This run uses the IHP SG13G2 PDK with a modified .lib file. The gates' delay, capacitance and power values were changed, so the results differ from those of the original IHP SG13G2. The other PDK files (.lef, .gds, wire RC) are unchanged.

`src/rtl/irst_scan_ctrl.sv`:
```
// ----------------------------------------------------------------------------
// irst_scan_ctrl: freezes the core, scans R0..R7 into a rotate-XOR signature. Rev 1.0
// ----------------------------------------------------------------------------
`default_nettype none

module irst_scan_ctrl #(
  parameter int              NUM_REGS  = 8,
  parameter int              ADDR_W    = 3,
  parameter int              DATA_W    = 16,
  parameter logic [DATA_W-1:0] SEED    = 16'hACE1,
  parameter int              DRAIN_CYC = 2,
  parameter int              TIMEOUT   = 16
) (
  input  logic              clk,
  input  logic              rst,
  input  logic              start,
  output logic              stall_req,
  input  logic              stall_ack,
  output logic              scan_rd_en,
  output logic [ADDR_W-1:0] scan_addr,
  input  logic [DATA_W-1:0] scan_rd_data,
  output logic [DATA_W-1:0] irst_reg_data,
  output logic              irst_done,
  output logic              busy,
  output logic              err
);

  localparam int CNT_W = $clog2(TIMEOUT + DRAIN_CYC);

  typedef enum logic [2:0] {
    S_IDLE  = 3'd0,
    S_REQ   = 3'd1,
    S_DRAIN = 3'd2,
    S_SCAN  = 3'd3,
    S_DONE  = 3'd4,
    S_ERR   = 3'd5
  } state_t;

  state_t              state_q;
  logic [CNT_W-1:0]    cnt_q;
  logic [DATA_W-1:0]   sig_q;
  logic [DATA_W-1:0]   sig_d;
  logic [DATA_W-1:0]   reg_data_q;
  logic [ADDR_W-1:0]   addr_q;
  logic                stall_req_q;
  logic                rd_en_q;
  logic                done_q;
  logic                busy_q;
  logic                err_q;

  assign sig_d = {sig_q[DATA_W-2:0], sig_q[DATA_W-1]} ^ scan_rd_data;

  always_ff @(posedge clk) begin
    if (!rst) begin
      state_q     <= S_IDLE;
      cnt_q       <= '0;
      sig_q       <= SEED;
      reg_data_q  <= SEED;
      addr_q      <= '0;
      stall_req_q <= 1'b0;
      rd_en_q     <= 1'b0;
      done_q      <= 1'b0;
      busy_q      <= 1'b0;
      err_q       <= 1'b0;
    end else begin
      done_q <= 1'b0;
      case (state_q)
        S_IDLE: begin
          if (start) begin
            state_q     <= S_REQ;
            err_q       <= 1'b0;
            cnt_q       <= '0;
            stall_req_q <= 1'b1;
            busy_q      <= 1'b1;
          end
        end
        S_REQ: begin
          if (stall_ack) begin
            state_q <= S_DRAIN;
            cnt_q   <= '0;
          end else if (cnt_q == CNT_W'(TIMEOUT - 1)) begin
            state_q     <= S_ERR;
            err_q       <= 1'b1;
            stall_req_q <= 1'b0;
          end else begin
            cnt_q <= cnt_q + 1'b1;
          end
        end
        S_DRAIN: begin
          if (!stall_ack) begin
            state_q     <= S_ERR;
            err_q       <= 1'b1;
            stall_req_q <= 1'b0;
          end else if (cnt_q == CNT_W'(DRAIN_CYC - 1)) begin
            state_q <= S_SCAN;
            addr_q  <= '0;
            sig_q   <= SEED;
            rd_en_q <= 1'b1;
          end else begin
            cnt_q <= cnt_q + 1'b1;
          end
        end
        S_SCAN: begin
          // Losing the freeze mid-scan makes the partial signature meaningless.
          if (!stall_ack) begin
            state_q     <= S_ERR;
            err_q       <= 1'b1;
            stall_req_q <= 1'b0;
            rd_en_q     <= 1'b0;
            addr_q      <= '0;
          end else begin
            sig_q <= sig_d;
            if (addr_q == ADDR_W'(NUM_REGS - 1)) begin
              state_q     <= S_DONE;
              addr_q      <= '0;
              rd_en_q     <= 1'b0;
              stall_req_q <= 1'b0;
              reg_data_q  <= sig_d;
              done_q      <= 1'b1;
            end else begin
              addr_q <= addr_q + 1'b1;
            end
          end
        end
        S_DONE: begin
          state_q <= S_IDLE;
          busy_q  <= 1'b0;
        end
        S_ERR: begin
          state_q <= S_IDLE;
          busy_q  <= 1'b0;
        end
        default: begin
          state_q     <= S_IDLE;
          stall_req_q <= 1'b0;
          rd_en_q     <= 1'b0;
          busy_q      <= 1'b0;
        end
      endcase
    end
  end

  assign stall_req     = stall_req_q;
  assign scan_rd_en    = rd_en_q;
  assign scan_addr     = addr_q;
  assign irst_reg_data = reg_data_q;
  assign irst_done     = done_q;
  assign busy          = busy_q;
  assign err           = err_q;

endmodule

`default_nettype wire

```
`config.mk`:
```
export PLATFORM = ihp-sg13g2
export DESIGN_NAME = irst_scan_ctrl
export DESIGN_NICKNAME = d
export VERILOG_FILES = /design/src/rtl/irst_scan_ctrl.sv
export SDC_FILE = /design/constraint.sdc
export NUM_CORES = 1
export LEC_CHECK = 0
export ABC_AREA = 0
export ABC_CLOCK_PERIOD_IN_PS = 5800
export BUFFER_PORTS_ARGS = -buffer_cell sg13g2_buf_4
export CAP_MARGIN = 20
export CORE_UTILIZATION = 55
export DETAILED_ROUTE_END_ITERATION = 10
export GPL_TIMING_DRIVEN = 0
export LIB_FILES = /design/modified/sg13g2_stdcell_typ_1p20V_25C.lib
export PLACE_DENSITY = 0.79
export SLEW_MARGIN = 20
export SYNTH_ARGS = -nofsm -noshare
export SYNTH_HDL_FRONTEND = slang
export SYNTH_SLANG_ARGS = --single-unit
```
`constraint.sdc`:
```
create_clock -name clk -period 5.8 [get_ports clk]
set_clock_uncertainty 0.05 [all_clocks]
set_input_delay 1.16 -clock clk [delete_from_list [all_inputs] [get_ports clk]]
set_output_delay 1.16 -clock clk [all_outputs]
set_load 0.05 [all_outputs]
```
`ihp-sg13g2_excerpts/config.mk`:
```
# From ihp-sg13g2/config.mk (excerpt)
# A value set with ?= is a default, which the design's own settings replace.
export DONT_USE_CELLS += \
sg13g2_lgcp_1 \
sg13g2_sighold \
sg13g2_slgcp_1 \
sg13g2_dfrbp_2
export MIN_ROUTING_LAYER    ?= Metal2
export MAX_ROUTING_LAYER    ?= Metal5
```
`ihp-sg13g2_excerpts/tech.lef`:
```
# From ihp-sg13g2/lef/sg13g2_tech.lef (excerpt)
LAYER Metal2
  TYPE ROUTING ;
  DIRECTION VERTICAL ;
  PITCH 0.48 ;
  WIDTH 0.20 ;
END Metal2
LAYER Metal3
  TYPE ROUTING ;
  DIRECTION HORIZONTAL ;
  PITCH 0.42 ;
  WIDTH 0.20 ;
END Metal3
LAYER Metal4
  TYPE ROUTING ;
  DIRECTION VERTICAL ;
  PITCH 0.48 ;
  WIDTH 0.20 ;
END Metal4
LAYER Metal5
  TYPE ROUTING ;
  DIRECTION HORIZONTAL ;
  PITCH 0.42 ;
  WIDTH 0.20 ;
END Metal5
# From ihp-sg13g2/lef/sg13g2_stdcell.lef (excerpt)
SITE CoreSite
  CLASS CORE ;
  SIZE 0.48 BY 3.78 ;
END CoreSite
```
`ihp-sg13g2_excerpts/setRC.tcl`:
```
# From ihp-sg13g2/setRC.tcl (excerpt)
# kohm/um and pF/um, for estimates until the routed wires are extracted.
set_layer_rc -layer Metal2 -resistance 2.53519E-03 -capacitance 1.69121E-04
set_layer_rc -layer Metal3 -resistance 1.54329E-03 -capacitance 1.82832E-04
set_layer_rc -layer Metal4 -resistance 6.31424E-04 -capacitance 1.66454E-04
set_layer_rc -layer Metal5 -resistance 6.84051E-04 -capacitance 8.57431E-05
set_wire_rc -signal -resistance 2.07259E-03 -capacitance 1.73072E-04
set_wire_rc -clock -resistance 2.48603E-03 -capacitance 1.44812E-04
```
`ihp-sg13g2_excerpts/modified/cells.lib`:
```
/* modified .lib (not the original values) */
/* An excerpt, not the whole library; the values are the modified ones that the flow read. Cells:
   for some kinds of gate, the type with the most total area after synthesis of the first run. It
   also covers part of the worst setup path after synthesis of the first run. Delay tables are given
   for some arcs of that path, cut to the rows and columns near its slews and loads. Where several
   tables fit an arc's edges, the slowest sets its delay; tables that set no delay on this path are
   left out. The other tables are samples, cut to their first index points. Everything else is left
   out. */
/* /design/modified/sg13g2_stdcell_typ_1p20V_25C.lib (modified) */
library (sg13g2_stdcell_typ_1p20V_25C) {
  delay_model : table_lookup;
  capacitive_load_unit (1,pf);
  leakage_power_unit : "1pW";
  time_unit : "1ns";
  voltage_unit : "1V";
  nom_voltage : 1.2;
  power_lut_template (POWER_7x7ds1) {
    variable_1 : input_transition_time;
    variable_2 : total_output_net_capacitance;
  }
  lu_table_template (TIMING_DELAY_7x7ds1) {
    variable_1 : input_net_transition;
    variable_2 : total_output_net_capacitance;
  }
  power_lut_template (passive_POWER_7x1ds1) {
    variable_1 : input_transition_time;
  }
  cell (sg13g2_a21oi_1) {
    area : 9.072;
    cell_leakage_power : 87.0025;
    pin (Y) {
      direction : "output";
      function : "!((A1*A2)+B1)";
    }
    pin (A1) {
      direction : "input";
      capacitance : 0.00349615;
    }
    pin (A2) {
      direction : "input";
      capacitance : 0.00353741;
    }
    pin (B1) {
      direction : "input";
      capacitance : 0.00333882;
    }
  }
  cell (sg13g2_a221oi_1) {
    area : 14.5152;
    pin (Y) {
      direction : "output";
      function : "!((A1*A2)+(B1*B2)+C1)";
      timing () {
        related_pin : "A2";
        timing_sense : negative_unate;
        timing_type : combinational;
        when : "(A1 * B1 * !B2 * !C1)";
        cell_rise (TIMING_DELAY_7x7ds1) {
          index_1 ("0.0186, 0.0966, 0.174, 0.3294");
          index_2 ("0.001, 0.0234");
          values ( \
            "0.177932, 0.477418", \
            "0.223332, 0.524704", \
            "0.254175, 0.559833", \
            "0.300341, 0.623309" \
          );
        }
      }
    }
    pin (A1) {
      direction : "input";
      capacitance : 0.0034412;
    }
    pin (A2) {
      direction : "input";
      capacitance : 0.00348287;
    }
    pin (B1) {
      direction : "input";
      capacitance : 0.00339245;
    }
    pin (B2) {
      direction : "input";
      capacitance : 0.00350388;
    }
    pin (C1) {
      direction : "input";
      capacitance : 0.00331284;
    }
  }
  cell (sg13g2_and2_1) {
    area : 9.072;
    cell_leakage_power : 107.336;
    pin (X) {
      direction : "output";
      function : "(A*B)";
      timing () {
        related_pin : "A";
        timing_sense : positive_unate;
        timing_type : combinational;
        cell_rise (TIMING_DELAY_7x7ds1) {
          index_1 ("0.0186, 0.0966, 0.174");
          index_2 ("0.001, 0.0234");
          values ( \
            "0.0855238, 0.174256", \
            "0.127048, 0.217036", \
            "0.154298, 0.245352" \
          );
        }
      }
    }
    pin (A) {
      direction : "input";
      capacitance : 0.00233916;
    }
    pin (B) {
      direction : "input";
      capacitance : 0.00233323;
    }
  }
  cell (sg13g2_buf_1) {
    area : 7.2576;
    cell_leakage_power : 51.849;
    pin (X) {
      direction : "output";
      function : "A";
      timing () {
        related_pin : "A";
        timing_sense : positive_unate;
        timing_type : combinational;
        cell_rise (TIMING_DELAY_7x7ds1) {
          index_1 ("0.0186, 0.0966");
          index_2 ("0.001, 0.0234, 0.039");
          values ( \
            "0.0889646, 0.206414, 0.284415", \
            "0.148524, 0.267118, 0.345246" \
          );
        }
      }
    }
    pin (A) {
      direction : "input";
      capacitance : 0.00255763;
    }
  }
  cell (sg13g2_dfrbpq_1) {
    area : 48.9888;
    cell_leakage_power : 275.679;
    pin (Q) {
      direction : "output";
      function : "IQ";
      timing () {
        related_pin : "CLK";
        timing_sense : non_unate;
        timing_type : rising_edge;
        cell_rise (TIMING_DELAY_7x7ds1) {
          index_1 ("0.0186, 0.0966");
          index_2 ("0.001, 0.0234, 0.039");
          values ( \
            "0.17038, 0.241496, 0.28871", \
            "0.211332, 0.283075, 0.330416" \
          );
        }
      }
    }
    pin (CLK) {
      direction : "input";
      capacitance : 0.00324053;
      internal_power () {
        rise_power (passive_POWER_7x1ds1) {
          index_1 ("0.0186, 0.0966");
          values ( \
            "0.0157969, 0.0152445" \
          );
        }
      }
    }
    pin (D) {
      direction : "input";
      capacitance : 0.00166096;
    }
    pin (RESET_B) {
      direction : "input";
      capacitance : 0.00595139;
    }
    ff (IQ,IQN) {
      clear : "RESET_B'";
      clocked_on : "CLK";
      next_state : "D";
    }
  }
  cell (sg13g2_inv_1) {
    area : 5.4432;
    cell_leakage_power : 47.2524;
    pin (Y) {
      direction : "output";
      function : "!(A)";
      timing () {
        related_pin : "A";
        timing_sense : negative_unate;
        timing_type : combinational;
        cell_rise (TIMING_DELAY_7x7ds1) {
          index_1 ("0.0186, 0.0966");
          index_2 ("0.001, 0.0234");
          values ( \
            "0.0285849, 0.118007", \
            "0.0553684, 0.177057" \
          );
        }
      }
    }
    pin (A) {
      direction : "input";
      capacitance : 0.00263805;
    }
  }
  cell (sg13g2_mux2_1) {
    area : 18.144;
    cell_leakage_power : 177.364;
    pin (X) {
      direction : "output";
      function : "(!S*A0)+(S*A1)";
      timing () {
        related_pin : "A0";
        timing_sense : positive_unate;
        timing_type : combinational;
        cell_rise (TIMING_DELAY_7x7ds1) {
          index_1 ("0.0186, 0.0966");
          index_2 ("0.001, 0.0234");
          values ( \
            "0.0886492, 0.167891", \
            "0.128499, 0.208114" \
          );
        }
      }
    }
    pin (A0) {
      direction : "input";
      capacitance : 0.00305861;
    }
    pin (A1) {
      direction : "input";
      capacitance : 0.00317307;
    }
    pin (S) {
      direction : "input";
      capacitance : 0.00555534;
    }
  }
  cell (sg13g2_nand2_1) {
    area : 7.2576;
    cell_leakage_power : 38.9979;
    pin (Y) {
      direction : "output";
      function : "!(A*B)";
    }
    pin (A) {
      direction : "input";
      capacitance : 0.00314566;
    }
    pin (B) {
      direction : "input";
      capacitance : 0.00324615;
    }
  }
  cell (sg13g2_nand3_1) {
    area : 9.072;
    pin (Y) {
      direction : "output";
      function : "!(A*B*C)";
      timing () {
        related_pin : "C";
        timing_sense : negative_unate;
        timing_type : combinational;
        cell_fall (TIMING_DELAY_7x7ds1) {
          index_1 ("0.3294, 0.6408");
          index_2 ("0.001, 0.0234");
          values ( \
            "0.165154, 0.395875", \
            "0.205997, 0.496296" \
          );
        }
      }
    }
    pin (A) {
      direction : "input";
      capacitance : 0.00313895;
    }
    pin (B) {
      direction : "input";
      capacitance : 0.00328034;
    }
    pin (C) {
      direction : "input";
      capacitance : 0.0032473;
    }
  }
  cell (sg13g2_nor2_1) {
    area : 7.2576;
    cell_leakage_power : 42.291;
    pin (Y) {
      direction : "output";
      function : "!(A+B)";
      internal_power () {
        related_pin : "B";
        rise_power (POWER_7x7ds1) {
          index_1 ("0.0186, 0.0966");
          index_2 ("0.001, 0.0234, 0.039");
          values ( \
            "0.00240467, 0.00285444, 0.00285714", \
            "0.00231487, 0.00258177, 0.00262" \
          );
        }
      }
    }
    pin (A) {
      direction : "input";
      capacitance : 0.00255417;
    }
    pin (B) {
      direction : "input";
      capacitance : 0.00245201;
    }
  }
  cell (sg13g2_nor2b_2) {
    area : 12.7008;
    pin (Y) {
      direction : "output";
      function : "!(A+!B_N)";
      timing () {
        related_pin : "B_N";
        timing_sense : positive_unate;
        timing_type : combinational;
        cell_rise (TIMING_DELAY_7x7ds1) {
          index_1 ("0.0186, 0.0966, 0.174");
          index_2 ("0.001, 0.0468, 0.078");
          values ( \
            "0.151616, 0.412985, 0.586295", \
            "0.225007, 0.486605, 0.660465", \
            "0.273732, 0.53686, 0.710653" \
          );
        }
      }
    }
    pin (A) {
      direction : "input";
      capacitance : 0.00476419;
    }
    pin (B_N) {
      direction : "input";
      capacitance : 0.00225159;
    }
  }
  cell (sg13g2_nor4_2) {
    area : 21.7728;
    pin (Y) {
      direction : "output";
      function : "!(A+B+C+D)";
      timing () {
        related_pin : "A";
        timing_sense : negative_unate;
        timing_type : combinational;
        cell_rise (TIMING_DELAY_7x7ds1) {
          index_1 ("0.174, 0.3294");
          index_2 ("0.001, 0.0468");
          values ( \
            "0.295896, 0.833092", \
            "0.339558, 0.89933" \
          );
        }
      }
    }
    pin (A) {
      direction : "input";
      capacitance : 0.00483746;
    }
    pin (B) {
      direction : "input";
      capacitance : 0.00480241;
    }
    pin (C) {
      direction : "input";
      capacitance : 0.00476453;
    }
    pin (D) {
      direction : "input";
      capacitance : 0.00464853;
    }
  }
  cell (sg13g2_o21ai_1) {
    area : 9.072;
    cell_leakage_power : 55.7216;
    pin (Y) {
      direction : "output";
      function : "!((A1+A2)*B1)";
      timing () {
        related_pin : "A1";
        timing_sense : negative_unate;
        timing_type : combinational;
        cell_rise (TIMING_DELAY_7x7ds1) {
          index_1 ("0.0186, 0.0966");
          index_2 ("0.001, 0.0234");
          values ( \
            "0.0882308, 0.295188", \
            "0.12586, 0.337962" \
          );
        }
      }
      internal_power () {
        related_pin : "B1";
        rise_power (POWER_7x7ds1) {
          index_1 ("0.0186, 0.0966, 0.174");
          index_2 ("0.001, 0.0234");
          values ( \
            "0.00245112, 0.00319442", \
            "0.00222914, 0.00285281", \
            "0.00244375, 0.00264344" \
          );
        }
      }
    }
    pin (A1) {
      direction : "input";
      capacitance : 0.00350641;
    }
    pin (A2) {
      direction : "input";
      capacitance : 0.00347422;
    }
    pin (B1) {
      direction : "input";
      capacitance : 0.00333802;
    }
  }
  cell (sg13g2_or2_2) {
    area : 10.8864;
    cell_leakage_power : 68.9288;
    pin (X) {
      direction : "output";
      function : "(A+B)";
      timing () {
        related_pin : "A";
        timing_sense : positive_unate;
        timing_type : combinational;
        cell_rise (TIMING_DELAY_7x7ds1) {
          index_1 ("0.0186, 0.0966, 0.174");
          index_2 ("0.001, 0.0468");
          values ( \
            "0.0699063, 0.145096", \
            "0.113528, 0.189525", \
            "0.143327, 0.221574" \
          );
        }
      }
    }
    pin (A) {
      direction : "input";
      capacitance : 0.00265258;
    }
    pin (B) {
      direction : "input";
      capacitance : 0.00246632;
    }
  }
  cell (sg13g2_tiehi) {
    area : 7.2576;
    cell_leakage_power : 24.3878;
    pin (L_HI) {
      direction : "output";
      function : "1";
    }
  }
  cell (sg13g2_xnor2_1) {
    area : 14.5152;
    cell_leakage_power : 116.86;
    pin (Y) {
      direction : "output";
      function : "!(A^B)";
      timing () {
        related_pin : "A";
        timing_sense : non_unate;
        timing_type : combinational;
        cell_rise (TIMING_DELAY_7x7ds1) {
          index_1 ("0.0186, 0.0966");
          index_2 ("0.001, 0.0234, 0.039");
          values ( \
            "0.0647314, 0.221834, 0.328853", \
            "0.097506, 0.260114, 0.367566" \
          );
        }
      }
    }
    pin (A) {
      direction : "input";
      capacitance : 0.00494718;
    }
    pin (B) {
      direction : "input";
      capacitance : 0.00447771;
    }
  }
}
```
The following results are with the modified .lib, not the original.
* The excerpt's cells in the synthesized netlist of the first run *
cells by type
  cell type         number  area of all instances (um^2)
  dfrbpq_1          48      2,351.5
  nor2_1            38      275.8
  o21ai_1           29      263.1
  and2_1            27      244.9
  xnor2_1           16      232.2
  nand2_1           21      152.4
  mux2_1            8       145.2
  a21oi_1           15      136.1
  buf_1             12      87.1
  inv_1             9       49.0
  a221oi_1          3       43.5
  nand3_1           4       36.3
  nor4_2            1       21.8
  or2_2             2       21.8
  nor2b_2           1       12.7
  tiehi             1       7.3
  other types (14)  53      565.9
  all cells         288     4,646.5

* Worst setup path after synthesis of the first run, arc by arc *
Ideal clock, no wire load.

launch
  path kind = input-to-reg
  arrival at the input port = 1.1600 ns

arcs
  cell type  timing arc  edge in and out  input slew (ns)  fanout  output load (pF)  cell delay (ns)  arrival at the output (ns)
  nor2b_2    B_N -> Y    rise -> rise     0.0000           7       0.0232            0.2606           1.4206
  a22oi_1    A1 -> Y     rise -> fall     0.2226           3       0.0108            0.2449           1.6655
  nor4_2     A -> Y      fall -> rise     0.1807           8       0.0257            0.5879           2.2534
  nand3_1    C -> Y      rise -> fall     0.5511           1       0.0034            0.2238           2.4773
  a221oi_1   A2 -> Y     fall -> rise     0.1414           1       0.0016            0.2500           2.7273

at the end point
  data arrival time = 2.7273 ns
  data required time = 5.5706 ns
  slack = 2.8433 ns

The following results are with the modified .lib, not the original.
==> metrics.txt, run 1 <==
WL per Instance=around 22 µm; initial antenna violation count=0; worst flop-to-flop path startpoint=state_q[2]; CTS hold repair buffers=0; CTS Root Cell=buf_4; Via Count=2,246; post-DP HPWL=~7.1 mm; hold endpoint=err; final wirelength=between 8 and 9 mm; Pleak=around 76 nW; critical path capture point type=register; Max Freq=between 200 and 300 MHz; clk slew on worst S/H paths=roughly 90 ps; combinational power share=0.122; setup slack after layout=about 2400 ps; max-fanout violation count=0; worst slack at placement=2000 ps; IO Port Bufs=42; Well-Tap Cells=0; CTS tree=done; largest net degree at the start of global routing=9; P_sw=0.137 mW; Initial Util=0.586; placed inst area=~0.0057 mm²; cells after synthesis=~290; synth-to-layout area growth=25.6%; top_reg_cell synth=dfrbpq_1; design area=between 0.005 and 0.006 mm²; Worst Min Path Start=err; largest cells by area after synthesis=dfrbpq_1 51%, nor2_1 5.9%, o21ai_1 5.7%, and2_1 5.3%, xnor2_1 5.0%; post_cts resized=0; Site Rows=23; DRC=0; Setup-failing EPs final=0; Final Max Slew Viols=0; CP arrival=around 3700 ps; Worst EP required=6060 ps; post-route ant nets=0; RSZ-0062 raised after global routing=no; Nets=between 400 and 500; syn_area_per_cell=16.1 µm²; final hold vios=0; Maximum Capacitance Violations=0; Die H=roughly 130 µm; H-tree depth=3; grt total ovfl=0; clk buf depth=2; number of CTS-inserted buffers=9; Tcrit/Tclk final=0.588; # diodes=0; Yosys reg bits=48; I/O pin count=44; Seq/Total Area, Yosys=0.506; gr usage total=0.0806; 1st-iter DRT viols=124; Setup Fix Bufs, Post-CTS=0; PwrDens=between 150 and 200 mW/mm²; most common cell in the synthesized netlist=dfrbpq_1; r2r worst-path depth=9; FF-to-FF setup slack=~2600 ps; GP Congestion=about 0.47; Rel. slew slack=0.688; DIE WIDTH=approximately 130 µm; vias in the first global route=about 2,300; Seq pwr share=0.691; CP startpoint kind=primary input; outcome=finished, final reports clean; core area=between 0.007 and 0.008 mm²; maximum VDD drop=2.57 mV; Netlist Area Pre-Place=about 0.0046 mm²; share of layout cells above drive strength 1=0.152; worst hold stages=2; FF-to-FF End=irst_reg_data[11]; TritonRoute pass-1 iters=4; clock tree sinks=48; final worst path period need=between 3000 and 4000 ps; Worst-Margin Slew=approximately 780 ps; Synth area leader=dfrbpq_1; cell-internal power=just under 0.8 mW; first-pass GRT wire length=around 15 mm; clock power share=0.187; Yosys cell types=30; top cell type's share of synthesized area=0.506; via/cell ratio=~5.6; Hold Crit Class=reg -> reg; clock latency on the worst-skew pair=between 400 and 500 ps; sw frac=0.151; Hold WS=375 ps; aggregate negative setup slack=0 ps; crit path kind=in -> reg; Ys Warns=1; most frequent cells after synthesis=48 x dfrbpq_1, 38 x nor2_1, 29 x o21ai_1, 27 x and2_1, 21 x nand2_1; Die ar.=0.0161 mm²; peak fanout along the critical path=8
[how the worst max path moves through the flow]
stage	start	end	slack (ps)	depth (start not counted)
after floorplan	stall_ack	cnt_q[2]	2840	5
after global placement	stall_ack	irst_reg_data[6]	2230	7
after detailed placement	stall_ack	irst_reg_data[6]	2000	8
after CTS	stall_ack	irst_reg_data[11]	2500	8
after global routing	stall_ack	scan_addr[0]	2260	9
final	stall_ack	irst_reg_data[11]	2390	8
[flip-flops by register name (all words and copies together) (netlist names)]
register       flops
irst_reg_data     16
sig_q             16
cnt_q              5
scan_addr          3
state_q            3
busy               1
err                1
irst_done          1
scan_rd_en         1
stall_req          1
[power by group through the flow]
| stage | clock (mW) | sequential (mW) | combinational (mW) |
|---|---|---|---|
| 5_1_grt | 0.187 | 0.627 | 0.120 |
| 3_3_place_gp | 0 | 0.643 | 0.102 |
| 2_1_floorplan | 0 | 0.646 | 0.0667 |
| 3_5_place_dp | 0 | 0.643 | 0.109 |
| 4_1_cts | 0.175 | 0.627 | 0.109 |
| 6_report | 0.170 | 0.627 | 0.110 |
[worst max-delay path, cell delays in order]
cell and delay [ps]:
buf_4 150, nor2b_2 390, nand2_1 310, nor3_2 520, buf_1 380, buf_1 400
nor2_1 170, o21ai_1 180
[layout make-up]
type	instances	area (µm²)
Timing Repair Buffer	57	719
Clock buffer	9	131
Inverter	9	49.0
Multi-Input combinational cell	213	2080
Sequential cell	48	2350
Tie cell	48	348
Fill cell	384	2090
Buffer	17	161
[placed cells by master, fill, tap and decap left out, types with 4 or more instances in the layout]
cell type,count
mux2_1,8
nor2b_1,8
inv_1,9
nand2b_1,4
nand4_1,10
xnor2_1,16
buf_1,27
a21oi_1,15
dfrbpq_1,48
nand2_1,21
buf_4,51
and2_1,27
nand3_1,4
nor3_1,12
a22oi_1,4
tiehi,48
nor2_1,38
o21ai_1,29
[stage by stage]
stage	power, mW	cells	utilization
floorplan	0.713	335	-
CTS	0.911	401	0.736
global placement	0.744	377	0.706
detailed placement	0.752	392	0.720
finish	0.908	401	0.736
global route	0.934	401	0.736
[cells by family after synthesis]
kind of cell,after synthesis,share of synthesized area
XOR/XNOR,16,0.0500
multiplexers,8,0.0312
flip-flops,48,0.506
AND/OR/NAND/NOR,137,0.259
AO/OA/AOI/OAI,52,0.107
buffers and inverters,26,0.0453
other,1,0.00156
[routing by layer]
metal	vias to the layer above	GRT usage	routed length, µm
Metal1	1191	-	-
Metal2	1004	0.197	4460
Metal3	51	0.133	4270
Metal4	0	0	228
Metal5	-	0	0
Power figures use the tool's default switching activity.
==> inputs of run 2 (changes only) <==
--- a/config.mk
+++ b/config.mk
@@ -6,7 +6,7 @@
 export NUM_CORES = 1
 export LEC_CHECK = 0
 export ABC_AREA = 0
-export ABC_CLOCK_PERIOD_IN_PS = 5800
+export ABC_CLOCK_PERIOD_IN_PS = 3300
 export BUFFER_PORTS_ARGS = -buffer_cell sg13g2_buf_4
 export CAP_MARGIN = 20
 export CORE_UTILIZATION = 55
==> constraint.sdc (replaced) <==
create_clock -name clk -period 3.3 [get_ports clk]
set_clock_uncertainty 0.05 [all_clocks]
set_input_delay 0.66 -clock clk [delete_from_list [all_inputs] [get_ports clk]]
set_output_delay 0.66 -clock clk [all_outputs]
set_load 0.05 [all_outputs]
The following results are with the modified .lib, not the original.
==> run 2 against run 1 <==
  * Global-route usage stayed put
  * Clock power is 76% higher
  * Die area stayed put
  * Sequential share of layout area is 0.20 points lower
  * Register-to-register slack worse by 2400 ps
  * Worst setup slack worse by 2200 ps
  * Flip-flop and latch count stayed put
  * Via count is 0.18% lower
  * Cell count is 1.0% higher
==> metrics.txt, run 2 (same netlist as run 1, synthesis figures left out) <==
outcome=finished, final reports clean (unchanged); DRC=0 (unchanged); Tcrit/Tclk final=0.929; worst hold stages=2 (unchanged); post_cts resized=0 (unchanged); WL per Instance=22.3 µm (about the same); grt total ovfl=0 (unchanged); cell-internal power=1.36 mW (was 0.771 mW); CP startpoint kind=register (was primary input); aggregate negative setup slack=0 ps (unchanged); Initial Util=0.586 (unchanged); most frequent cells in the layout=51 x buf_4, 48 x dfrbpq_1, 48 x tiehi, 38 x nor2_1, 31 x buf_1 (was 51 x buf_4, 48 x dfrbpq_1, 48 x tiehi, 38 x nor2_1, 29 x o21ai_1); fin cells=405 (was 401); most common cell after layout, fill and taps aside=buf_4 (unchanged); final worst path period need=just over 3000 ps; Worst EP required=3560 ps (was 6060 ps); first-pass GRT wire length=14.5 mm (unchanged); clock latency on the worst-skew pair=470 ps (about the same); max-fanout violation count=0 (unchanged); design area=0.00587 mm² (was 0.00584 mm²); P_sw=0.242 mW (was 0.137 mW); clock tree sinks=48 (unchanged); Seq pwr share=0.690 (was 0.691); final hold vios=0 (unchanged); fillers=381 (was 384); Max Freq=326 MHz; Setup-failing EPs final=0 (unchanged); Maximum Capacitance Violations=0 (unchanged); vias in the first global route=2,347 (unchanged); synth-to-layout area growth=26.2% (was 25.6%); r2r worst-path depth=9 (unchanged); gr usage total=0.0806 (unchanged); Nets=427 (was 423); dpl cells=392 (unchanged); core area=0.00793 mm² (unchanged); # diodes=0 (unchanged); PwrDens=273 mW/mm² (was 156 mW/mm²); final wirelength=9.01 mm (was 8.95 mm); CTS Root Cell=buf_4 (unchanged); combinational power share=0.123 (was 0.122); DIE WIDTH=127 µm (unchanged); GP Congestion=0.473 (unchanged); clock power share=0.187 (about the same); largest net degree at the start of global routing=9 (unchanged); Hold Crit Class=reg -> reg (unchanged); Tot Pwr=1.60 mW (was 0.908 mW); CTS hold repair buffers=0 (unchanged); sw frac=0.151 (about the same); Setup Fix Bufs, Post-CTS=0 (unchanged); via/cell ratio=5.54 (was 5.60); Via Count=2,242 (was 2,246); Final Max Slew Viols=0 (unchanged); number of CTS-inserted buffers=9 (unchanged); crit path kind=reg -> reg (was in -> reg); maximum VDD drop=4.79 mV (was 2.57 mV); Worst-Margin Slew=754 ps (was 781 ps); H-tree depth=3 (unchanged); Rel. slew slack=0.699 (was 0.688); clk slew on worst S/H paths=90 ps (about the same); RSZ-0062 raised after global routing=no (unchanged); post-route ant nets=0 (unchanged); Well-Tap Cells=0 (unchanged); CP arrival=3330 ps (was 3670 ps); TritonRoute pass-1 iters=4 (unchanged); share of layout cells above drive strength 1=0.151 (was 0.152); CTS tree=done (unchanged); Site Rows=23 (unchanged); clk buf depth=2 (unchanged); Pleak=75.7 nW (was 76.1 nW); initial antenna violation count=0 (unchanged); Die ar.=0.0161 mm² (unchanged); critical path capture point type=register (unchanged); Hold WS=374 ps (was 375 ps); post-DP HPWL=7.13 mm (unchanged); 1st-iter DRT viols=129 (was 124); peak fanout along the critical path=8 (unchanged); IO Port Bufs=42 (unchanged); placed inst area=0.00571 mm² (unchanged); I/O pin count=44 (unchanged); Die H=127 µm (unchanged)
run 2: power groups by stage:
stage          sequential (mW)  combinational (mW)  clock [mW]
5_1_grt                   1.10               0.214       0.329
6_report                  1.10               0.197       0.299
3_3_place_gp              1.13               0.178           0
3_5_place_dp              1.13               0.191           0
4_1_cts                   1.10               0.192       0.307
2_1_floorplan             1.14               0.117           0
run 2: per-layer routing:
layer   GRT usage  up-vias  share of wire  routed length [µm]
Metal2      0.197     1007           0.50                4540
Metal1          -     1196              -                   -
Metal4          0        0          0.024                 213
Metal5          0        -              0                   0
Metal3      0.133       39           0.47                4260
run 2: final cells by class:
type,count,area [µm²],area share
Tie cell,48,348,0.0594
Clock buffer,9,131,0.0223
Sequential cell,48,2350,0.401
Inverter,9,49.0,0.00835
Multi-Input combinational cell,213,2080,0.354
Buffer,17,161,0.0275
Timing Repair Buffer,61,748,0.127
run 2: metrics by stage:
stage | util | worst slack [ps]
finish | 0.740 | 233
CTS | 0.736 | 247
global placement | 0.706 | 230
global route | 0.740 | 16.7
floorplan | - | 843
detailed placement | 0.720 | 4.69
run 2: final timing paths:
check	start	end	slack, ps
hold / removal	err	err	370
setup / recovery	state_q[2]	irst_reg_data[11]	230
setup reg to reg	state_q[2]	irst_reg_data[11]	230
hold reg to reg	err	err	370
run 2: critical path: stages (launching register included):
cell	delay, ps
dfrbpq_1	230
buf_8	140
buf_1	250
nor2b_2	320
nand2_1	300
nor3_2	500
buf_1	380
buf_1	400
nor2_1	170
o21ai_1	170
